[src/rtl/div_ctrl_8_if.sv]
// ----------------------------------------------------------------------------
// div_ctrl_8_if
// Request/result bundle for the 8-bit restoring divider.
//
// Signals:
//   start        requester -> divider  request a division (sampled only in IDLE)
//   dividend[8]  requester -> divider  unsigned dividend, captured on accept
//   divisor[8]   requester -> divider  unsigned divisor, captured on accept
//   busy         divider -> requester  high whenever the divider is not IDLE
//   done         divider -> requester  one-cycle pulse, results valid
//   quotient[8]  divider -> requester  unsigned quotient
//   remainder[8] divider -> requester  unsigned remainder
//   div_by_zero  divider -> requester  captured divisor was zero
//
// Modports: master = requester side, slave = divider side.
// ----------------------------------------------------------------------------
interface div_ctrl_8_if;
    logic       start;
    logic [7:0] dividend;
    logic [7:0] divisor;
    logic       busy;
    logic       done;
    logic [7:0] quotient;
    logic [7:0] remainder;
    logic       div_by_zero;

    modport master (
        output start,
        output dividend,
        output divisor,
        input  busy,
        input  done,
        input  quotient,
        input  remainder,
        input  div_by_zero
    );

    modport slave (
        input  start,
        input  dividend,
        input  divisor,
        output busy,
        output done,
        output quotient,
        output remainder,
        output div_by_zero
    );
endinterface

[src/rtl/div_ctrl_8.sv]
// ----------------------------------------------------------------------------
// div_ctrl_8
// 8-bit unsigned restoring divider, one quotient bit per clock.
//
// Ports:
//   i_clk   rising-edge clock for all state
//   i_rst   synchronous active-high reset
//   io_bus  div_ctrl_8_if.slave: start/dividend/divisor in,
//           busy/done/quotient/remainder/div_by_zero out
//
// Timing: start accepted at edge k -> 8 RUN cycles -> DONE state -> done
// pulse in the cycle after edge k+9. A zero divisor skips RUN, so done
// appears in the cycle after edge k+1. busy and done are plain registers.
// ----------------------------------------------------------------------------
module div_ctrl_8 (
    input  logic        i_clk,
    input  logic        i_rst,
    div_ctrl_8_if.slave io_bus
);

    typedef enum logic [1:0] {
        StIdle = 2'd0,
        StRun  = 2'd1,
        StDone = 2'd2
    } state_e;

    state_e     r_state;
    state_e     w_state_nxt;

    // Working registers: r_q shifts in quotient bits, r_r holds the partial
    // remainder. They double as the result outputs once DONE is reached.
    logic [7:0] r_q;
    logic [7:0] w_q_nxt;
    logic [7:0] r_r;
    logic [7:0] w_r_nxt;
    logic [7:0] r_divisor;
    logic [7:0] w_divisor_nxt;
    logic [2:0] r_count;
    logic [2:0] w_count_nxt;
    logic       r_dbz;
    logic       w_dbz_nxt;
    logic       r_busy;
    logic       r_done;

    // Single restoring step datapath
    logic [8:0] w_t;
    logic [7:0] w_diff;
    logic       w_borrow;
    logic       w_accept;

    always_comb begin
        w_t                = {r_r, r_q[7]};
        {w_borrow, w_diff} = {1'b0, w_t[7:0]} - {1'b0, r_divisor};
        // T[8] set means T >= 256 > divisor, so the subtract always fits
        // even though the 8-bit datapath reports a borrow.
        w_accept           = w_t[8] | ~w_borrow;
    end

    // Next-state and datapath updates
    always_comb begin
        w_state_nxt   = r_state;
        w_q_nxt       = r_q;
        w_r_nxt       = r_r;
        w_divisor_nxt = r_divisor;
        w_count_nxt   = r_count;
        w_dbz_nxt     = r_dbz;

        unique case (r_state)
            StIdle: begin
                if (io_bus.start) begin
                    w_divisor_nxt = io_bus.divisor;
                    w_count_nxt   = 3'd0;
                    if (io_bus.divisor != 8'd0) begin
                        w_q_nxt     = io_bus.dividend;
                        w_r_nxt     = 8'd0;
                        w_dbz_nxt   = 1'b0;
                        w_state_nxt = StRun;
                    end else begin
                        w_q_nxt     = 8'hFF;
                        w_r_nxt     = io_bus.dividend;
                        w_dbz_nxt   = 1'b1;
                        w_state_nxt = StDone;
                    end
                end
            end

            StRun: begin
                w_q_nxt     = {r_q[6:0], w_accept};
                w_r_nxt     = w_accept ? w_diff : w_t[7:0];
                w_count_nxt = r_count + 3'd1;
                if (r_count == 3'd7) begin
                    w_state_nxt = StDone;
                end
            end

            StDone: begin
                w_state_nxt = StIdle;
            end

            default: begin
                w_state_nxt = StIdle;
            end
        endcase
    end

    always_ff @(posedge i_clk) begin
        if (i_rst) begin
            r_state   <= StIdle;
            r_q       <= 8'd0;
            r_r       <= 8'd0;
            r_divisor <= 8'd0;
            r_count   <= 3'd0;
            r_dbz     <= 1'b0;
            r_busy    <= 1'b0;
            r_done    <= 1'b0;
        end else begin
            r_state   <= w_state_nxt;
            r_q       <= w_q_nxt;
            r_r       <= w_r_nxt;
            r_divisor <= w_divisor_nxt;
            r_count   <= w_count_nxt;
            r_dbz     <= w_dbz_nxt;
            // busy tracks the state register exactly, without a decode path
            r_busy    <= (w_state_nxt != StIdle);
            // done pulses the cycle after DONE, so it never depends on start
            r_done    <= (r_state == StDone);
        end
    end

    assign io_bus.busy        = r_busy;
    assign io_bus.done        = r_done;
    assign io_bus.quotient    = r_q;
    assign io_bus.remainder   = r_r;
    assign io_bus.div_by_zero = r_dbz;

endmodule

[src/flat_wrapper.sv]
// flat-port wrapper written by rule: the top's interface ports become plain ports
module div_ctrl_8_flat 
  (i_clk, i_rst, io_bus_start, io_bus_dividend, io_bus_divisor, io_bus_busy, io_bus_done, io_bus_quotient, io_bus_remainder, io_bus_div_by_zero);
  div_ctrl_8_if io_bus_i ();
  input  logic i_clk;
  input  logic i_rst;
  input wire logic [$bits(io_bus_i.start)-1:0] io_bus_start;
  input wire logic [$bits(io_bus_i.dividend)-1:0] io_bus_dividend;
  input wire logic [$bits(io_bus_i.divisor)-1:0] io_bus_divisor;
  output wire logic [$bits(io_bus_i.busy)-1:0] io_bus_busy;
  output wire logic [$bits(io_bus_i.done)-1:0] io_bus_done;
  output wire logic [$bits(io_bus_i.quotient)-1:0] io_bus_quotient;
  output wire logic [$bits(io_bus_i.remainder)-1:0] io_bus_remainder;
  output wire logic [$bits(io_bus_i.div_by_zero)-1:0] io_bus_div_by_zero;
  assign io_bus_i.start = io_bus_start;
  assign io_bus_i.dividend = io_bus_dividend;
  assign io_bus_i.divisor = io_bus_divisor;
  assign io_bus_busy = io_bus_i.busy;
  assign io_bus_done = io_bus_i.done;
  assign io_bus_quotient = io_bus_i.quotient;
  assign io_bus_remainder = io_bus_i.remainder;
  assign io_bus_div_by_zero = io_bus_i.div_by_zero;
  div_ctrl_8 u_core (.i_clk(i_clk), .i_rst(i_rst), .io_bus(io_bus_i));
endmodule
[config.mk]
export PLATFORM = ihp-sg13g2
export DESIGN_NAME = div_ctrl_8_flat
export DESIGN_NICKNAME = d
export VERILOG_FILES = /design/src/rtl/div_ctrl_8_if.sv /design/src/rtl/div_ctrl_8.sv /design/src/flat_wrapper.sv
export SDC_FILE = /design/constraint.sdc
export NUM_CORES = 1
export LEC_CHECK = 0
export BUFFER_PORTS_ARGS = -buffer_cell sg13g2_buf_1
export CAP_MARGIN = 5
export CORE_MARGIN = 20
export CORE_UTILIZATION = 53
export DETAILED_ROUTE_END_ITERATION = 7
export GPL_ROUTABILITY_DRIVEN = 0
export PLACE_DENSITY = 0.77
export SKIP_LAST_GASP = 1
export SLEW_MARGIN = 20
export SYNTH_ARGS = -nofsm -noshare
export SYNTH_HDL_FRONTEND = slang
export SYNTH_SLANG_ARGS = --single-unit
[constraint.sdc]
create_clock -name i_clk -period 1.9 [get_ports i_clk]
set_input_delay 0.19 -clock i_clk [delete_from_list [all_inputs] [get_ports i_clk]]
set_output_delay 0.19 -clock i_clk [all_outputs]
set_load 0.03 [all_outputs]
Word-level counts from Yosys, hierarchy flattened
Cells that the tools add are included.

Bits in read-only memories: 0. Input port bits: 19. Memories kept: 0. Flip-flop bits (word level): 32. Latch bits: 0. Bits in writable memories: 0.

Div/mod/pow operators: 0. Add/subtract/negate cells: 2. Eq/ne operators: 4. Shifts and indexed selects: 0. Reduce and logical (&&, ||, !) cells: 6. Bitwise logic cells: 2. Muxes and demuxes: 14. $mul: 0. Magnitude comparators: 0.

Operators by type and width (count): 8-bit 2-to-1 mux (5); 8-bit case mux with 2 select lines (2); 8-bit by 8-bit subtractor with 9-bit output (1); 8-bit nonzero test (1); 2-bit 2-to-1 mux (3); 3-bit case mux with 2 select lines (1); 2-bit case mux with 2 select lines (1); 2-bit AND reduction (2); 2-bit nonzero test (2); 3-bit by 1-bit adder with 3-bit output, second input constant (1); 3-bit equality test, second input constant (1); 3-bit 2-to-1 mux (1); 2-bit by 1-bit equality test with 1-bit output, second input constant (1); 2-bit equality test, second input constant (1); 2-bit zero test (1); 2-bit != test, second input constant (1); 1-bit 2-to-1 mux (1); 1-bit inverter (1); 1-bit OR (1).

Depth between registers and ports, before layout
Word-level depth: 5. Depth in mapped cells: 9. Gate-level depth less buffers: 8.

Worst setup path before layout
Ideal clock, no wire load.

Kind: register to register. Start: register u_core.r_r[0] (netlist: u_core.io_bus.remainder[0]). End: register u_core.r_r[0] (netlist: u_core.io_bus.remainder[0]). Setup time: 135 ps. Buffers on the path: 1. Arrival: 1433 ps. Slack: 332 ps. Stages on the path, launching flop included: 10. Period minus slack after synthesis: 1568 ps. Cells stage by stage: dfrbpq_1 nor2b_2 a221oi_1 nand4_1 a21o_1 o21ai_1 nand3_1 buf_4 mux2_1 nor4_2.

Word-level cells in the longest chain between the ends: 5.

Ends and longest elaborated chain: from (decl) (line div_ctrl_8.sv:34) `logic [7:0] r_r;`; from (signal assigned) (line div_ctrl_8.sv:119) `r_r <= w_r_nxt;`; 8-bit by 8-bit subtractor with 9-bit output (line div_ctrl_8.sv:53) `{w_borrow, w_diff} = {1'b0, w_t[7:0]} - {1'b0, r_divisor};`; 1-bit inverter (line div_ctrl_8.sv:56) `w_accept = w_t[8] | ~w_borrow;`; 1-bit OR (line div_ctrl_8.sv:56); 8-bit 2-to-1 mux (line div_ctrl_8.sv:89) `w_r_nxt = w_accept ? w_diff : w_t[7:0];`; 8-bit case mux with 2 select lines (line div_ctrl_8.sv:68) `unique case (r_state)`.

Every way passes these cells. A chain may end at the register's enable or synchronous reset.

Final worst setup path
Start: register u_core.r_q[7] (netlist: u_core.io_bus.quotient[7]). End: register u_core.r_r[2] (netlist: u_core.io_bus.remainder[2]).

Word-level cells in the longest chain between the ends: 5.

Ends and longest elaborated chain: from (decl) (line div_ctrl_8.sv:32) `logic [7:0] r_q;`; from (signal assigned) (line div_ctrl_8.sv:118) `r_q <= w_q_nxt;`; 8-bit by 8-bit subtractor with 9-bit output (*) (line div_ctrl_8.sv:53); 1-bit inverter (line div_ctrl_8.sv:56); 1-bit OR (line div_ctrl_8.sv:56); 8-bit 2-to-1 mux (*) (line div_ctrl_8.sv:89); 8-bit case mux with 2 select lines (*) (line div_ctrl_8.sv:68).

Every way passes the cells marked *; elsewhere a longest branch is shown, timed or not.

==> reports/results.txt <==
# IOs - 38
Reg clk slew, reported paths - 0.04 ns
placed inst area - 0.00409 mm2
fillers - 364
sequential-to-total area share from yosys stat - 43.6%
FF-to-FF Start - u_core.io_bus.quotient[7]
busiest grt layer - Metal2
most frequent cells in the layout - buf_1, nor2_1, dfrbpq_1, tiehi, nand2_1
pre-CTS setup slack - 0.189 ns
worst r2r dst - u_core.io_bus.remainder[2]
DP Cell Count - 310
number of global-route vias before repair - 1892
Post-Layout Inst Area - 0.00423 mm2
worst setup path category - register to register
final net count - 340
tapcell count - 0
Slew @ Worst Pin - 0.287 ns
GRT Metal4 Usage - 0%
Root Driver - buf_4
Startpoint Class - register
maximum root-to-sink buffer count - 2
GR Util Metal2 - 19.9%
VDD IR-drop max - 1.97 mV
number of vias per cell - 5.67
Syn Inst Count - 240
# diodes - 0
Slew Limit Headroom - 88.6%
initial core utilization - 55.1%
Sw Share - 22.1%
fin crit share - 87.7%
Final TNS setup - 0 ns
share of layout cells above drive strength 1 - 5.33%
drt drc - 0
fmax - 0.600 GHz
die width - 122 um
worst path required time - 1.98 ns
NetSw - 0.356 mW
Die Area - 0.0150 mm2
unique cell type count in the Yosys netlist - 29
Hold Path Depth - 3
Port Buffer Count - 37
FF+latch count, synth - 32
Comb power frac - 17.9%
Reg2Reg Setup Slack - 0.23 ns
worst setup slack after layout - 0.233 ns
max-fanout violation count - 0
RSZ-0062 raised after global routing - no
Max-cap violations - 0
DIE HEIGHT - 122 um
worst-skew pair later-pin latency - 0.22 ns
type of the most critical hold path - primary input to register
cell area power density - 382 mW/mm2
first-pass GRT wire length - 11.7 mm
Worst Skew - 0.00208 ns
half-perimeter wire length after placement - 5.73 mm
initial antenna violation count - 0
Slew Limit Fails - 0
non-filler cells, final - 319
Setup-failing EPs final - 0
H-tree depth - 3
Yosys warnings - 1
WL/cell - 22.4 um
endpoints failing hold - 0
commonest non-fill, non-tap cell in the layout - buf_1
core box area - 0.00652 mm2
synthesized area - 0.00359 mm2
CTS sink count - 32
gr ovfl total - 0
Min-Delay Endpoint - u_core.r_divisor[2]
status - finished, final reports clean
Crit. End Element - register
hold_buf cts - 0
Tmin final - 1.67 ns
clock share of power - 20.4%
via count - 1809
DRT iter0 DRCs - 121
WP data arrival - 1.75 ns
WL final - 7.14 mm
DRT Pass-1 Iters - 4
TritonCTS clock tree - done
# rows - 21
Internal Pwr Total - 1.26 mW
pin count of the biggest net entering global routing - 9
CP max FO - 8
HP Start - io_bus_divisor[2]
All-Layer GR Usage - 7.13%
Syn Area/Cell - 15.0 um2
Flop pwr share - 61.7%
TritonCTS Buffers - 9
Synth-to-Final Area Change - 17.6%
Leak - 155 nW
Worst Hold Slack - 0.147 ns
R2R depth - 9
Metal3 GRT Util - 9.84%
post-route ant nets - 0
==> registers in the layout, summed over array words and instances (netlist names) <==
register / count
u_core.io_bus.quotient: 8
u_core.r_state: 2
u_core.io_bus.remainder: 8
u_core.io_bus.busy: 1
u_core.io_bus.div_by_zero: 1
u_core.r_count: 3
u_core.r_divisor: 8
u_core.io_bus.done: 1
==> synthesized netlist by cell type <==
cell type,n,area (um2)
and2_1,4,36.3
or3_1,2,25.4
a22oi_1,2,21.7
or2_1,3,27.2
nand3b_1,3,38.1
nand3_1,5,45.4
xor2_1,3,43.5
tiehi,1,7.26
inv_1,6,32.7
nor2b_2,2,25.4
nor3_1,9,81.6
mux2_1,7,127
o21ai_1,8,72.6
a21oi_1,23,209
and3_1,5,63.5
buf_1,12,87.1
a221oi_1,9,131
dfrbpq_1,32,1570
nor4_2,5,109
nand2_1,30,218
nor4_1,6,65.3
and4_1,1,14.5
buf_4,1,14.5
nand2b_1,7,63.5
xnor2_1,3,43.5
nor2b_1,11,99.8
nand4_1,3,32.7
nor2_1,33,240
a21o_1,4,50.8
==> worst max-delay path, stage by stage (launching register included) <==
cell and delay, ns:
dfrbpq_1 0.24, nor2b_2 0.09, a221oi_1 0.20, nand4_1 0.23
a21o_1 0.17, o21ai_1 0.09, nand3_1 0.09, buf_2 0.15
mux2_1 0.15, nor4_2 0.11
==> power groups by stage <==
stage	combinational (mW)	sequential (mW)	clock, mW
3_3_place_gp	0.281	1.00	0
4_1_cts	0.289	0.996	0.338
2_1_floorplan	0.193	1.03	0
6_report	0.288	0.996	0.329
3_5_place_dp	0.287	1.01	0
5_1_grt	0.321	1.00	0.365
==> through the flow <==
step                util [%]  power, mW
CTS                     64.8       1.62
global route            64.9       1.69
detailed placement      62.8       1.29
finish                  64.9       1.61
global placement        62.8       1.29
floorplan                  -       1.22
==> layer usage <==
| metal | part of all wire (%) | vias up | routed length (um) |
|---|---|---|---|
| Metal2 | 57 | 795 | 4080 |
| Metal1 | - | 991 | - |
| Metal5 | 0 | - | 0 |
| Metal4 | 2.1 | 0 | 152 |
| Metal3 | 41 | 23 | 2910 |
==> cell families after synthesis <==
kind of cell / share of synthesized area (%)
DFF: 43.6
and+or+nand+nor: 33.0
other: 0.202
buffers and inverters: 3.74
xor gates and xnor gates: 2.42
AOI/OAI and AO/OA: 13.5
muxes: 3.54
==> area by class of cell <==
cell class	count	area, um2	area share (%)
tie	32	232	5.50
clock buffer	9	131	3.09
inverter	6	32.7	0.773
multi-input combinational	188	1880	44.6
sequential	32	1570	37.1
timing repair buffer	52	379	8.97
==> worst max path at each step <==
stage / from / to / depth (start not counted) / slack, ns
2_1_floorplan: u_core.io_bus.remainder[0] / u_core.io_bus.remainder[0] / 9 / 0.33
3_3_place_gp: u_core.r_divisor[1] / u_core.io_bus.remainder[3] / 9 / 0.25
3_5_place_dp: u_core.r_divisor[1] / u_core.io_bus.remainder[2] / 9 / 0.19
4_1_cts: u_core.r_divisor[1] / u_core.io_bus.remainder[2] / 9 / 0.16
5_1_grt: u_core.io_bus.quotient[7] / u_core.io_bus.remainder[1] / 9 / 0.06
6_report: u_core.io_bus.quotient[7] / u_core.io_bus.remainder[2] / 9 / 0.23
==> what timing repair did <==
item,CTS,global route
gates resized for setup,0,1
setup buffers,0,0
endpoints found under the setup margin,0,1
Power figures use the tool's default switching activity.
